### config.mk
export PLATFORM = ihp-sg13g2
export DESIGN_NAME = bin_to_bcd_seq
export DESIGN_NICKNAME = d
export VERILOG_FILES = /design/src/rtl/bin_to_bcd_seq.sv
export SDC_FILE = /design/constraint.sdc
export NUM_CORES = 1
export LEC_CHECK = 0
export BUFFER_PORTS_ARGS = -buffer_cell sg13g2_buf_2
export CAP_MARGIN = 10
export CORE_MARGIN = 25
export CORE_UTILIZATION = 55
export CTS_CLUSTER_SIZE = 5
export DETAILED_ROUTE_END_ITERATION = 7
export PLACE_DENSITY = 0.87
export SYNTH_ARGS = -nofsm -noshare
export SYNTH_HDL_FRONTEND = slang
export SYNTH_SLANG_ARGS = --single-unit
### constraint.sdc
create_clock -name clk -period 1.7 [get_ports clk]
set_input_delay 0.085 -clock clk [delete_from_list [all_inputs] [get_ports clk]]
set_output_delay 0.085 -clock clk [all_outputs]
set_load 0.03 [all_outputs]
### src/rtl/bin_to_bcd_seq.sv
// ---------------------------------------------------------------------------
// bin_to_bcd_seq
// Iterative double-dabble binary-to-BCD converter, one shift per clock.
// Optional two's-complement input, saturating overflow and a count of
// significant digits. Valid/ready handshake on both input and output.
//
// Ports
//   clk          system clock, rising edge
//   rst_n        asynchronous active-low reset
//   in_valid     bin_in valid
//   in_ready     converter can accept a new input (IDLE)
//   bin_in       binary value (unsigned, or two's complement when SIGNED=1)
//   out_valid    result valid, held until out_ready
//   out_ready    downstream accepts result
//   bcd_out      BCD magnitude, digit 0 in [3:0]; all 9s on overflow
//   neg          result negative (never set for zero)
//   overflow     magnitude exceeded 10^NUM_DIGITS-1
//   digits_used  index of highest nonzero digit + 1, minimum 1
// ---------------------------------------------------------------------------
module bin_to_bcd_seq #(
    parameter int unsigned IN_WIDTH   = 16,
    parameter int unsigned NUM_DIGITS = 5,
    parameter int unsigned SIGNED     = 0
) (
    input  logic                              clk,
    input  logic                              rst_n,
    input  logic                              in_valid,
    output logic                              in_ready,
    input  logic [IN_WIDTH-1:0]               bin_in,
    output logic                              out_valid,
    input  logic                              out_ready,
    output logic [4*NUM_DIGITS-1:0]           bcd_out,
    output logic                              neg,
    output logic                              overflow,
    output logic [$clog2(NUM_DIGITS+1)-1:0]   digits_used
);

    localparam int unsigned ACC_DIGITS = NUM_DIGITS + 1;
    localparam int unsigned ACC_W      = 4 * ACC_DIGITS;
    localparam int unsigned OUT_W      = 4 * NUM_DIGITS;
    localparam int unsigned CNT_W      = $clog2(IN_WIDTH + 1);
    localparam int unsigned DU_W       = $clog2(NUM_DIGITS + 1);

    // Elaboration-time parameter range check
    generate
        if (IN_WIDTH < 2 || IN_WIDTH > 32) begin : g_bad_in_width
            $error("bin_to_bcd_seq: IN_WIDTH must be in 2..32");
        end
        if (NUM_DIGITS < 1 || NUM_DIGITS > 10) begin : g_bad_num_digits
            $error("bin_to_bcd_seq: NUM_DIGITS must be in 1..10");
        end
    endgenerate

    typedef enum logic [1:0] {
        IDLE  = 2'd0,
        SHIFT = 2'd1,
        DONE  = 2'd2
    } state_t;

    state_t                r_state;
    state_t                w_state_nxt;

    logic                  r_in_ready;
    logic                  r_out_valid;
    logic [ACC_W-1:0]      r_bcd;
    logic [IN_WIDTH-1:0]   r_mag;
    logic [CNT_W-1:0]      r_cnt;
    logic                  r_sign;
    logic                  r_mag_nz;
    logic                  r_lost;
    logic [OUT_W-1:0]      r_bcd_out;
    logic                  r_neg;
    logic                  r_overflow;
    logic [DU_W-1:0]       r_digits_used;

    logic                  w_accept;
    logic                  w_last;
    logic                  w_sign_in;
    logic [IN_WIDTH-1:0]   w_mag_in;
    logic [ACC_W-1:0]      w_adj;
    logic [ACC_W-1:0]      w_bcd_nxt;
    logic                  w_ovf;
    logic [OUT_W-1:0]      w_sat;
    logic [DU_W-1:0]       w_du;

    assign in_ready    = r_in_ready;
    assign out_valid   = r_out_valid;
    assign bcd_out     = r_bcd_out;
    assign neg         = r_neg;
    assign overflow    = r_overflow;
    assign digits_used = r_digits_used;

    assign w_accept = (r_state == IDLE) && in_valid;
    assign w_last   = (r_state == SHIFT) && (r_cnt == CNT_W'(1));

    // Input magnitude; the most negative value negates to itself, which is
    // exactly its unsigned magnitude.
    assign w_sign_in = (SIGNED != 0) && bin_in[IN_WIDTH-1];
    assign w_mag_in  = w_sign_in ? ((~bin_in) + IN_WIDTH'(1)) : bin_in;

    // Add-3 correction of every digit ahead of the shift
    always_comb begin
        w_adj = r_bcd;
        for (int i = 0; i < int'(ACC_DIGITS); i++) begin
            if (r_bcd[4*i +: 4] > 4'd4) begin
                w_adj[4*i +: 4] = r_bcd[4*i +: 4] + 4'd3;
            end
        end
    end

    assign w_bcd_nxt = {w_adj[ACC_W-2:0], r_mag[IN_WIDTH-1]};

    // Overflow also tracks bits pushed out of the accumulator top, so very
    // wide inputs into few digits cannot wrap back into range.
    assign w_ovf = r_lost | w_adj[ACC_W-1] | (|w_bcd_nxt[ACC_W-1:OUT_W]);
    assign w_sat = w_ovf ? {NUM_DIGITS{4'h9}} : w_bcd_nxt[OUT_W-1:0];

    // Significant digit count of the value about to be registered
    always_comb begin
        w_du = DU_W'(1);
        for (int i = 0; i < int'(NUM_DIGITS); i++) begin
            if (w_sat[4*i +: 4] != 4'd0) begin
                w_du = DU_W'(i + 1);
            end
        end
    end

    // Next-state logic
    always_comb begin
        w_state_nxt = r_state;
        case (r_state)
            IDLE:    if (in_valid)  w_state_nxt = SHIFT;
            SHIFT:   if (w_last)    w_state_nxt = DONE;
            DONE:    if (out_ready) w_state_nxt = IDLE;
            default:                w_state_nxt = IDLE;
        endcase
    end

    // State register with registered handshake outputs
    always_ff @(posedge clk or negedge rst_n) begin
        if (!rst_n) begin
            r_state     <= IDLE;
            r_in_ready  <= 1'b1;
            r_out_valid <= 1'b0;
        end else begin
            r_state     <= w_state_nxt;
            r_in_ready  <= (w_state_nxt == IDLE);
            r_out_valid <= (w_state_nxt == DONE);
        end
    end

    // Shift datapath and result registers
    always_ff @(posedge clk or negedge rst_n) begin
        if (!rst_n) begin
            r_bcd         <= '0;
            r_mag         <= '0;
            r_cnt         <= '0;
            r_sign        <= 1'b0;
            r_mag_nz      <= 1'b0;
            r_lost        <= 1'b0;
            r_bcd_out     <= '0;
            r_neg         <= 1'b0;
            r_overflow    <= 1'b0;
            r_digits_used <= DU_W'(1);
        end else if (w_accept) begin
            r_bcd    <= '0;
            r_mag    <= w_mag_in;
            r_cnt    <= CNT_W'(IN_WIDTH);
            r_sign   <= w_sign_in;
            r_mag_nz <= |bin_in;
            r_lost   <= 1'b0;
        end else if (r_state == SHIFT) begin
            r_bcd  <= w_bcd_nxt;
            r_mag  <= {r_mag[IN_WIDTH-2:0], 1'b0};
            r_cnt  <= r_cnt - CNT_W'(1);
            r_lost <= r_lost | w_adj[ACC_W-1];
            if (w_last) begin
                r_bcd_out     <= w_sat;
                r_overflow    <= w_ovf;
                r_neg         <= r_sign & r_mag_nz;
                r_digits_used <= w_du;
            end
        end
    end

endmodule
## Yosys cells after proc, flatten, opt, wreduce, memory -nomap -nowiden

Index checks and enable logic that the tools add are counted.

- Register bits after elaboration: 74
- Input port bits: 20
- Output and inout bits: 27
- Word-level logic and storage cells: 64

- Add/subtract/negate cells: 7
- Order comparisons: 6
- Equality and inequality tests: 4
- Muxes and demuxes: 23
- Bitwise operators: 3
- Reductions and logical operators: 11

Operators by type and width:

| cell | count |
|---|---|
| two-way mux 24 bit | 2 |
| two-way mux 16 bit | 2 |
| adder 4 x 2 -> 4 bit (second input constant) | 6 |
| > comparator 4 x 3 -> 1 bit (second input constant) | 6 |
| two-way mux 4 bit | 6 |
| two-way mux 20 bit | 1 |
| nonzero test 4 bit | 4 |
| two-way mux 5 bit | 2 |
| two-way mux 3 bit | 3 |
| two-way mux 2 bit | 4 |
| one-hot mux 2 bit (3 select lines) | 1 |
| == test 5 x 1 -> 1 bit (second input constant) | 1 |
| subtractor 5 x 1 -> 5 bit (second input constant) | 1 |
| == test 2 bit (second input constant) | 2 |
| logical NOT 2 bit | 2 |
| OR reduction 4 bit | 1 |
| AND reduction 3 bit | 1 |
| == test 2 x 1 -> 1 bit (second input constant) | 1 |
| logical AND 1 bit | 2 |
| two-way mux 1 bit | 2 |
| OR 1 bit | 2 |
| nonzero test 2 bit | 1 |
| inverter 1 bit | 1 |

## Logic depth before layout (Yosys ltp)

Gate-level depths: netlist (run 1).

- Depth in word-level cells: 10
- Depth in mapped cells: 8
- Mapped depth without buffers: 5

## Worst setup path after synthesis (run 1)

No wires, ideal clock.

- Kind: register -> register
- From: register, netlist name out_valid
- To: register r_bcd_out[4] (netlist: bcd_out[4])
- Setup time: 133 ps
- Arrival: 1,009 ps
- Required time: 1,567 ps
- Slack: 558 ps
- Cell stages (with the launch flop): 8
- Buffers on the path: 2
- Period minus slack after synthesis: 1,142 ps
- Cells stage by stage: dfrbpq_1 > nand2b_2 > or4_1 > buf_1 > nor2_2 > and2_1 > buf_8 > a22oi_1

RTL lines:

| element | line | text |
|---|---|---|
| to (signal assigned) | 178 | `r_bcd_out <= w_sat;` |
| to (decl) | 71 | `logic [OUT_W-1:0] r_bcd_out;` |

## Worst setup path after layout (run 1)

- From: register r_cnt[3]
- To: register r_bcd_out[4] (netlist: bcd_out[4])

- Cells in the longest elaborated chain, start to end: 3

Ends and longest elaborated chain:

| element | line | text |
|---|---|---|
| from (decl) | 67 | `logic [CNT_W-1:0] r_cnt;` |
| from (signal assigned) | 168 | `r_cnt <= CNT_W'(IN_WIDTH);` |
| from (signal assigned) | 175 | `r_cnt <= r_cnt - CNT_W'(1);` |
| == test 5 x 1 -> 1 bit | 94 | `assign w_last = (r_state == SHIFT) && (r_cnt == CNT_W'(1));` |
| logical AND 1 bit | 94 |  |
| AND reduction 3 bit (no source line) | n/a |  |

No other way between the ends.
A chain may end at the register's enable or synchronous reset.

==> results of run 1 <==
## flip-flops by register name (all words and copies together) (netlist names)
name / flops
r_bcd: 24
r_lost: 1
digits_used: 3
r_cnt: 5
overflow: 1
in_ready: 1
r_state: 1
bcd_out: 20
r_mag: 16
out_valid: 1
## cells in the final DEF (no fill, tap or decap), types with 2 or more instances in the layout
cell            n
buf_1          44
o21ai_1        75
nor2_1         25
a21oi_1        16
nand2b_1        4
nor2b_1         5
nand2_1        47
dfrbpq_1       73
buf_2          45
nor3_1         19
or4_1           2
inv_1          42
a22oi_1        40
a221oi_1        2
mux2_1          2
and2_1          8
xnor2_1         8
nand3_1         6
a21o_1          4
buf_8          16
dlygate4sd3_1  17
or2_1           4
## critical path, delay by kind of cell, from the launching register on
kind / cells / cell delay (ns)
AO/OA/AOI/OAI: 1 / 0.07
buffers and inverters: 1 / 0.16
flip-flops: 1 / 0.21
AND/OR/NAND/NOR: 4 / 0.75
## power breakdown
group,switching [mW],internal (mW)
sequential,0.376,3.20
combinational,1.21,0.759
clock,0.448,0.720
total,2.04,4.68
## per-stage QoR
step                      std cells  util (%)  hold slack (ns)  setup WS (ns)
after floorplan                 407         -           0.1665         0.5576
after global placement          472     61.41           0.2362         0.4323
after detailed placement        472     61.41           0.2370         0.3836
after CTS                       513     67.57          0.03176         0.3715
after global routing            513     67.57          0.03477         0.2667
final                           513     67.57          0.05273         0.3802
## what timing repair did
action | in CTS | in global routing
hold buffers | 17 | 0
resized for setup | 0 | 0
endpoints found under the hold margin | 22 | 0
## area by class of cell
type / instances / share of cell area [%]
tie cells: 1 / 0.09355
multi-input cells: 274 / 32.86
clock inverters: 7 / 0.4911
clock buffers: 17 / 5.051
inverters: 35 / 2.456
repair buffers: 106 / 12.96
flip-flops and latches: 73 / 46.09
## layer usage
metal | vias to the layer above | wire, um
Metal1 | 1669 | -
Metal4 | 0 | 499
Metal2 | 1463 | 6577
Metal3 | 93 | 5263
Metal5 | - | 0
## logic make-up (layout without fill, tap and decap cells)
logic type,Yosys count,after routing,synth area share [%]
other cells,1,1,0.1111
xor+xnor,9,9,1.999
mux,2,2,0.5554
compound gates,137,137,20.50
flops,73,73,54.73
buf+inv,59,165,6.165
simple gates,126,126,15.94
## final timing paths
path                       slack (ns)                       to  cells past startpoint                    start
max                              0.38   bcd_out[4]$_DFFE_PN0P_                      6     r_cnt[3]$_DFFE_PN0P_
min                              0.05       r_lost$_DFFE_PN0P_                      4                 in_valid
max reg2reg                      0.38   bcd_out[4]$_DFFE_PN0P_                      6     r_cnt[3]$_DFFE_PN0P_
min reg2reg                      0.28  bcd_out[13]$_DFFE_PN0P_                      2  bcd_out[13]$_DFFE_PN0P_
max in group asynchronous        0.83   bcd_out[1]$_DFFE_PN0P_                      4                    rst_n
min in group asynchronous        0.35     r_cnt[3]$_DFFE_PN0P_                      2                    rst_n
==> summary.md, run 1 <==
| Metric | Value |
|---|---|
| Status | `complete, but fails checks` |
| Violated checks | `fanout limit` |
| Ant. Diodes | `0` |
| Metal3 Use GR | `around a tenth` |
| Top-count cell post-synth | `o21ai_1` |
| Clk_skew | `roughly 0.0030 ns` |
| Storage element area | `roughly 3600 sq um` |
| Die H | `between 150 and 200 um` |
| Slowest CP cell | `or4_1` |
| PortBufs | `45` |
| Max-fanout violation count | `1` |
| Gr usage total | `6.768%` |
| CTS tree | `done` |
| Metal4 usage | `0.1749%` |
| Routed WL | `roughly 12000 um` |
| Initial antenna violation count | `0` |
| Clk root buf | `buf_4` |
| Synth Cell Area | `6535 sq um` |
| Slew headroom | `89.24%` |
| Fin crit share | `77.63%` |
| Crit path max fanout | `7` |
| Post-route cell area | `7758 sq um` |
| Yosys top cell by area | `dfrbpq_1` |
| Critical path endpoint category | `register` |
| Area Growth Syn to Fin | `18.71%` |
| Pin count of the biggest net entering global routing | `17` |
| Synth Register Bits | `73` |
| Largest cells by area after synthesis | `dfrbpq_1 55%, o21ai_1 10%, a22oi_1 6.6%, nand2_1 5.2%, inv_1 2.9%` |
| CTS Buffer Depth | `2` |
| Worst-margin pin slew | `0.2699 ns` |
| WL/cell | `approximately 24 um` |
| Initial Util | `between 50% and 60%` |
| CTS Sinks | `73` |
| Final ANT Viol Nets | `0` |
| Hold Violations, Final | `0` |
| CP arrival | `1.52 ns` |
| Skew-Pair Late Insertion Delay | `~0.33 ns` |
| Nets | `528` |
| Fill cell count | `about 550` |
| Final setup fails | `0` |
| Total of max-cap violations | `0` |
| Routability-driven placement congestion ratio | `0.4881` |
| Post-detail-place hpwl | `9431 um` |
| Fin. max-slew vios | `0` |
| Final Power | `6.718 mW` |
| Leak pwr | `282.6 nW` |
| First-pass GRT wire length | `20100 um` |
| Horiz. Die Dim | `159.0 um` |
| Residual DRC | `0` |
| Setup Crit Path Kind | `reg -> reg` |
| Fmax | `0.7577 GHz` |
| Yosys cell types | `29` |
| Fin crit period | `1.320 ns` |
| Worst-path cell chain | `or2_1 -> or4_1 -> nor2_2 -> and2_1 -> buf_1 -> a22oi_1` |
| Global route hottest layer | `Metal2` |
| Post-synthesis sequential area ratio | `between 50% and 60%` |
| IO Pins | `47` |
| Metal2 Use GR | `between 10% and 20%` |
| Mapped Cells | `407` |
| Post-CTS Setup Repair Bufs | `0` |
| Total die area | `25280 sq um` |
| Worst hold path type | `in -> reg` |
| RSZ-0062 raised after global routing | `false` |
| Warnings from Yosys | `1` |
| CP max stage delay | `0.30 ns` |
| Top post-synthesis cells by count | `75 x o21ai_1, 73 x dfrbpq_1, 47 x nand2_1` |
| # Taps | `0` |
| TritonRoute pass-1 iters | `4` |
| Core area | `between 10000 and 15000 sq um` |
| Proportion of layout cells with a drive suffix above 1 | `12.67%` |
| WP data required | `1.90 ns` |
| Clock slew at reported path FFs | `about 0.03 ns` |
| Gr ovfl total | `0` |
| Vias after detailed routing | `3225` |
| Power per standard cell area | `865.9 nW/um^2` |
| Cts bufs inserted | `17` |
| Multi-input combinational cell area | `roughly 2500 sq um` |
| Initial DRC Count | `330` |
| Setup total negative slack | `0 ns` |
| CP Launch Type | `register` |
| Syn_area_per_cell | `approximately 16 sq um` |
| Top cell type's share of synthesized area | `54.73%` |
| Dpl cell area | `7051 sq um` |
| Vias in the first global route | `3146` |
| Vias per cell | `6.287` |
| VDD IR max | `between 15000 and 20000 uV` |
| # rows | `28` |
| Syn Nets | `between 400 and 500` |
| H-tree depth | `4` |
| Most used flip-flop cell after synthesis | `dfrbpq_1` |
(Power assumes the default switching activity.)
==> run 2: changes to the inputs <==
==> constraint.sdc (replaced) <==
create_clock -name clk -period 1.3 [get_ports clk]
set_input_delay 0.065 -clock clk [delete_from_list [all_inputs] [get_ports clk]]
set_output_delay 0.065 -clock clk [all_outputs]
set_load 0.03 [all_outputs]
==> run 2 against run 1 <==
The run still ends with fanout limit unresolved. Global-route usage grew 0.14 points. Count of clock-buffer cells in the layout is the same. Maximum frequency grew 8.3%. Combinational power grew 38%. Routed wire length grew 2.5%. Clock skew grew 0.0016 ns. Core utilization grew 0.85 points. Via count grew 2.9%. Non-clock buffer count grew 9. Worst hold slack lost 0.029 ns. Die area is the same.
==> summary.md, run 2 (synthesized netlist as in run 1, its figures left out) <==
| Metric | Value |
|---|---|
| Fill cell count | `around 530` |
| Slowest CP cell | `or4_1` |
| Worst-margin pin slew | `0.2833 ns` |
| RSZ-0062 raised after global routing | `false` |
| Nets | `537` |
| Multi-input combinational cell area | `2551 sq um` |
| Crit path buffers/inverters | `3` |
| Gate power share | `between 30% and 40%` |
| Proportion of layout cells with a drive suffix above 1 | `roughly 14%` |
| Non-Filler Instances | `approximately 520` |
| Post-detail-place hpwl | `roughly 9500 um` |
| TritonRoute pass-1 iters | `5` |
| Dpl cell area | `7129 sq um` |
| Hold Violations, Final | `0` |
| Commonest non-fill, non-tap cell in the layout | `o21ai_1` |
| CTS Buffer Depth | `2` |
| Vias after detailed routing | `between 3000 and 4000` |
| Internal power | `slightly above 6 mW` |
| Hold Path Stages | `4` |
| CP arrival | `about 1.4 ns` |
| VDD IR max | `around 14000 uV` |
| Area Growth Syn to Fin | `20.21%` |
| Cts bufs inserted | `17` |
| Gr ovfl total | `0` |
| Worst-path cell chain | `or2_1 -> or4_1 -> buf_2 -> buf_2 -> buf_2 -> nand2_1 -> o21ai_1` |
| Critical path endpoint category | `register` |
| Final ANT Viol Nets | `0` |
| Commonest cells after routing, fill and taps aside | `75 x o21ai_1, 73 x dfrbpq_1, 53 x buf_2` |
| Initial antenna violation count | `0` |
| Dpl ws | `0.02796 ns` |
| Worst Hold Endpoint | `r_mag[14]$_DFFE_PN0P_` |
| Leak pwr | `281.6 nW` |
| H-tree depth | `4` |
| Status | `complete, but fails checks` |
| Clock power frac | `between 15 and 20%` |
| Gr usage total | `6.906%` |
| # rows | `28` |
| Total die area | `approximately 25000 sq um` |
| Storage element area | `3576 sq um` |
| Setup Crit Path Kind | `reg -> reg` |
| PortBufs | `45` |
| FF-to-FF path depth | `7` |
| Worst r2r src | `r_cnt[3]$_DFFE_PN0P_` |
| Initial DRC Count | `396` |
| Initial Util | `56.92%` |
| IO Pins | `47` |
| Sw Pwr | `2.700 mW` |
| WL/cell | `between 20 and 25 um` |
| Switching power share of the total | `30.36%` |
| Slew headroom | `88.70%` |
| Ant. Diodes | `0` |
| Fin crit period | `1.219 ns` |
| Clk root buf | `buf_4` |
| Die H | `159.0 um` |
| Post-route cell area | `7856 sq um` |
| CP max stage delay | `0.25 ns` |
| CTS tree | `done` |
| Crit path max fanout | `8` |
| Crit path max-delay family | `simple AND/OR/NAND/NOR gates` |
| Fin. max-slew vios | `0` |
| Final WS setup | `0.08121 ns` |
| Fmax | `0.8205 GHz` |
| Vias in the first global route | `3312` |
| Vias per cell | `6.354` |
| Power per standard cell area | `1132 nW/um^2` |
| Routed WL | `12650 um` |
| Fin crit share | `93.75%` |
| WP data required | `1.51 ns` |
| Flop-to-flop setup slack | `0.08 ns` |
| Skew-Pair Late Insertion Delay | `0.34 ns` |
| Max FFs per register | `24` |
| Core area | `~11000 sq um` |
| Horiz. Die Dim | `159.0 um` |
| Clock slew at reported path FFs | `0.03 ns` |
| Clk_skew | `0.004610 ns` |
| Biggest register | `r_bcd` |
| Placed cell count | `479` |
| Violated checks | `fanout limit` |
| Final Power | `8.892 mW` |
| CTS Sinks | `73` |
| Routability-driven placement congestion ratio | `between 0.4 and 0.5` |
| Setup total negative slack | `0 ns` |
| # Taps | `0` |
| Total of max-cap violations | `0` |
| First-pass GRT wire length | `20500 um` |
| Max-fanout violation count | `1` |
| Residual DRC | `0` |
| Final setup fails | `0` |
| Reg power frac | `between 50% and 60%` |
| CP Launch Type | `register` |
| Pin count of the biggest net entering global routing | `17` |
| Worst r2r dst | `bcd_out[5]$_DFFE_PN0P_` |
| Hold Crit Start | `bin_in[14]` |
| Worst hold path type | `in -> reg` |
| Most common cell on crit path | `buf_2` |
[run 2: how the worst max path moves through the flow]
stage / cells past startpoint / end / slack [ns] / start
finish: 7 / bcd_out[5]$_DFFE_PN0P_ / 0.08 / r_cnt[3]$_DFFE_PN0P_
floorplan: 7 / bcd_out[4]$_DFFE_PN0P_ / 0.16 / out_valid$_DFF_PN0_
global route: 6 / r_mag[1]$_DFFE_PN0P_ / 0.006 / r_state[0]$_DFF_PN0_
global placement: 7 / bcd_out[5]$_DFFE_PN0P_ / 0.12 / r_cnt[3]$_DFFE_PN0P_
detailed placement: 7 / bcd_out[5]$_DFFE_PN0P_ / 0.03 / r_cnt[3]$_DFFE_PN0P_
CTS: 7 / bcd_out[5]$_DFFE_PN0P_ / 0.02 / r_cnt[3]$_DFFE_PN0P_
[run 2: layer usage]
metal	vias up	share of wire (%)	track usage, %	routed length, um
Metal1	1693	-	-	-
Metal2	1534	53	17.87	6708
Metal3	90	43	10.24	5414
Metal4	0	4.1	0.4197	522
Metal5	-	0	0	0
[run 2: what timing repair did]
item | CTS | global route
endpoints found under the hold margin | 19 | 0
setup buffers | 0 | 2
setup endpoints to repair | 0 | 10
hold buffers | 17 | 0
resized for setup | 0 | 3
[run 2: metrics by stage]
step / utilization [%] / hold slack [ns]
finish: 68.43 / 0.02357
global route: 68.43 / 0.02496
CTS: 68.25 / 0.01259
detailed placement: 62.09 / 0.2232
global placement: 62.09 / 0.2221
floorplan: - / 0.1465
[run 2: cell type report]
type                            count  share of cell area (%)
Tie cell                            1                 0.09238
Clock buffer                       17                   4.988
Clock inverter                      7                  0.4850
Multi-Input combinational cell    274                   32.47
Sequential cell                    73                   45.52
Timing Repair Buffer              115                   14.02
Inverter                           35                   2.425
[run 2: power by group through the flow]
stage | logic, mW | clock network (mW) | registers, mW
floorplan | 1.68 | 0 | 4.74
CTS | 2.70 | 1.56 | 4.63
global placement | 2.53 | 0 | 4.63
finish | 2.72 | 1.54 | 4.64
detailed placement | 2.65 | 0 | 4.66
global route | 3.03 | 1.67 | 4.71
[run 2: tightest hold or removal path, delay by kind of cell]
family	cells	cell delay (ns)
AOI/OAI and AO/OA	2	0.13
buffers and inverters	1	0.06
and+or+nand+nor	1	0.07
==> run 3: changes to the inputs <==
--- a/config.mk
+++ b/config.mk
@@ -12,6 +12,7 @@
 export CTS_CLUSTER_SIZE = 5
 export DETAILED_ROUTE_END_ITERATION = 7
 export PLACE_DENSITY = 0.87
+export REMOVE_ABC_BUFFERS = 1
 export SYNTH_ARGS = -nofsm -noshare
 export SYNTH_HDL_FRONTEND = slang
 export SYNTH_SLANG_ARGS = --single-unit
==> constraint.sdc (replaced) <==
create_clock -name clk -period 1.4 [get_ports clk]
set_input_delay 0.07 -clock clk [delete_from_list [all_inputs] [get_ports clk]]
set_output_delay 0.07 -clock clk [all_outputs]
set_load 0.03 [all_outputs]
==> run 3 against run 2 <==
The flow still finishes with violations (fanout limit). Worst hold slack lost 0.0011 ns. Sequential share of layout area is 0.47 points higher. Cell count down 1.7%. Critical path depth shrank 1. Largest power group unchanged. Total power fell by 7.2%. Non-clock buffer count is 9 lower. Core utilization fell by 0.70 points. Routed wire length grew 2.5%. Worst setup slack better by 0.029 ns. Register-to-register slack better by 0.03 ns. Highest routed layer is now Metal5. Final area shrank 1.0%. Largest cell class unchanged.
==> summary.md, run 3 (synthesized netlist as in run 1, its figures left out) <==
| Metric | Value |
|---|---|
| Status | `complete, but fails checks` |
| Violated checks | `fanout limit` |
| Vias per cell | `6.552` |
| Area Growth Syn to Fin | `18.99%` |
| Reg power frac | `52.9%` |
| Power per standard cell area | `1061 nW/um^2` |
| Clk_skew | `0.003740 ns` |
| H-tree depth | `4` |
| CP Launch Type | `register` |
| Die H | `between 150 and 200 um` |
| Dpl ws | `0.1581 ns` |
| First-pass GRT wire length | `20920 um` |
| Clk root buf | `buf_4` |
| Final ANT Viol Nets | `0` |
| Core area | `11480 sq um` |
| CTS Sinks | `73` |
| CTS tree | `done` |
| Worst hold path type | `in -> reg` |
| Commonest cells after routing, fill and taps aside | `75 x o21ai_1, 73 x dfrbpq_1, 47 x nand2_1` |
| Commonest non-fill, non-tap cell in the layout | `o21ai_1` |
| Initial antenna violation count | `0` |
| # Taps | `0` |
| Cts bufs inserted | `17` |
| Post-CTS sizing | `0` |
| Ant. Diodes | `0` |
| WL/cell | `between 20 and 30 um` |
| Setup Crit Path Kind | `reg -> reg` |
| Switching power share of the total | `a little over 30%` |
| Gate power share | `29.7%` |
| Final Power | `8.248 mW` |
| Routed WL | `12960 um` |
| # rows | `28` |
| Post-CTS Hold Buffers | `17` |
| Crit path max fanout | `7` |
| CP arrival | `between 1 and 1.5 ns` |
| Total die area | `25280 sq um` |
| Proportion of layout cells with a drive suffix above 1 | `between 10% and 20%` |
| Worst hold slack | `0.02251 ns` |
| Leak pwr | `about 290 nW` |
| Fin crit share | `92.09%` |
| Fmax | `0.7756 GHz` |
| CP max stage delay | `between 0.2 and 0.3 ns` |
| Slew headroom | `between 80% and 90%` |
| Max FFs per register | `24` |
| Fin crit period | `around 1.3 ns` |
| Sw Pwr | `2.538 mW` |
| Slowest CP cell | `dfrbpq_1` |
| Clock power frac | `17.3%` |
| Biggest register | `r_bcd` |
| Gr usage total | `under 10%` |
| Hold Violations, Final | `0` |
| Fin. max-slew vios | `0` |
| Final setup fails | `0` |
| Vias in the first global route | `3203` |
| Worst-margin pin slew | `0.3503 ns` |
| Total of max-cap violations | `0` |
| Internal power | `5.710 mW` |
| Placed cell count | `472` |
| Pin count of the biggest net entering global routing | `17` |
| Critical path endpoint category | `register` |
| VDD IR max | `9955 uV` |
| Nets | `roughly 530` |
| PortBufs | `45` |
| Routability-driven placement congestion ratio | `0.4948` |
| TritonRoute pass-1 iters | `4` |
| Fill cell count | `531` |
| Residual DRC | `0` |
| Initial Util | `56.92%` |
| Clock slew at reported path FFs | `about 0.03 ns` |
| Gr ovfl total | `0` |
| Vias after detailed routing | `~3400` |
| WP data required | `1.60 ns` |
| Horiz. Die Dim | `159.0 um` |
| Skew-Pair Late Insertion Delay | `0.34 ns` |
| Non-Filler Instances | `~510` |
| Post-CTS Setup Repair Bufs | `0` |
| Initial DRC Count | `about 270` |
| Final WS setup | `roughly 0.11 ns` |
| Post-detail-place hpwl | `about 9400 um` |
| Max-fanout violation count | `1` |
| RSZ-0062 raised after global routing | `false` |
| Worst-path cell chain | `nand2b_1 -> or4_1 -> nor2_2 -> and2_1 -> buf_1 -> a22oi_1` |
| IO Pins | `47` |
| CTS Buffer Depth | `2` |
-- run 3: cell types whose count changed in the layout (fill, tap and decap cells not counted), sizes merged --
cell | previous run | this run
buf | 115 | 106
-- run 3: worst max-delay path: cells and delay by family (launching register included) --
family,cells,cell delay (ns)
AOI/OAI and AO/OA,1,0.11
and+or+nand+nor,4,0.62
buffers and inverters,1,0.18
DFF,1,0.25
-- run 3: path summary, 6_finish.rpt --
kind | start | to | slack, ns | depth (start not counted)
setup reg to reg | r_cnt[0]$_DFFE_PN0P_ | bcd_out[12]$_DFFE_PN0P_ | 0.11 | 6
hold / removal | in_valid | in_ready$_DFF_PN1_ | 0.02 | 3
min in group asynchronous | rst_n | r_bcd[0]$_DFFE_PN0P_ | 0.29 | 2
setup / recovery | r_cnt[0]$_DFFE_PN0P_ | bcd_out[12]$_DFFE_PN0P_ | 0.11 | 6
max in group asynchronous | rst_n | r_bcd[13]$_DFFE_PN0P_ | 0.58 | 4
hold reg to reg | r_mag[6]$_DFFE_PN0P_ | r_mag[6]$_DFFE_PN0P_ | 0.29 | 2
-- run 3: metrics by stage --
| stage | instance area [sq um] | utilization [%] | setup TNS [ns] |
|---|---|---|---|
| 2_1_floorplan | 6323 | - | -28.19 |
| 3_3_place_gp | 7069 | 61.57 | 0 |
| 6_report | 7777 | 67.73 | 0 |
| 4_1_cts | 7777 | 67.73 | 0 |
| 5_1_grt | 7777 | 67.73 | 0 |
| 3_5_place_dp | 7069 | 61.57 | 0 |
-- run 3: power groups by stage --
stage	combinational (mW)	clock, mW	sequential [mW]
final	2.45	1.43	4.37
after global routing	2.73	1.54	4.45
after CTS	2.44	1.45	4.36
after detailed placement	2.38	0	4.38
after global placement	2.29	0	4.34
after floorplan	1.37	0	4.49
-- run 3: metal layers --
metal | global-route usage (%) | wire, um | share of wire, % | up-vias
Metal5 | 0 | 14 | 0.11 | -
Metal4 | 0.5771 | 894 | 6.9 | 2
Metal3 | 10.13 | 5360 | 41 | 164
Metal2 | 18.64 | 6693 | 52 | 1522
Metal1 | - | - | - | 1673
-- run 3: final cells by class --
| cell class | instances | area, sq um | share of cell area (%) |
|---|---|---|---|
| Sequential cell | 73 | 3576 | 45.99 |
| Multi-Input combinational cell | 274 | 2549 | 32.78 |
| Timing Repair Buffer | 106 | 1023 | 13.16 |
| Clock buffer | 17 | 391.9 | 5.040 |
| Inverter | 35 | 190.5 | 2.450 |
| Clock inverter | 7 | 38.10 | 0.4900 |
| Tie cell | 1 | 7.258 | 0.09333 |
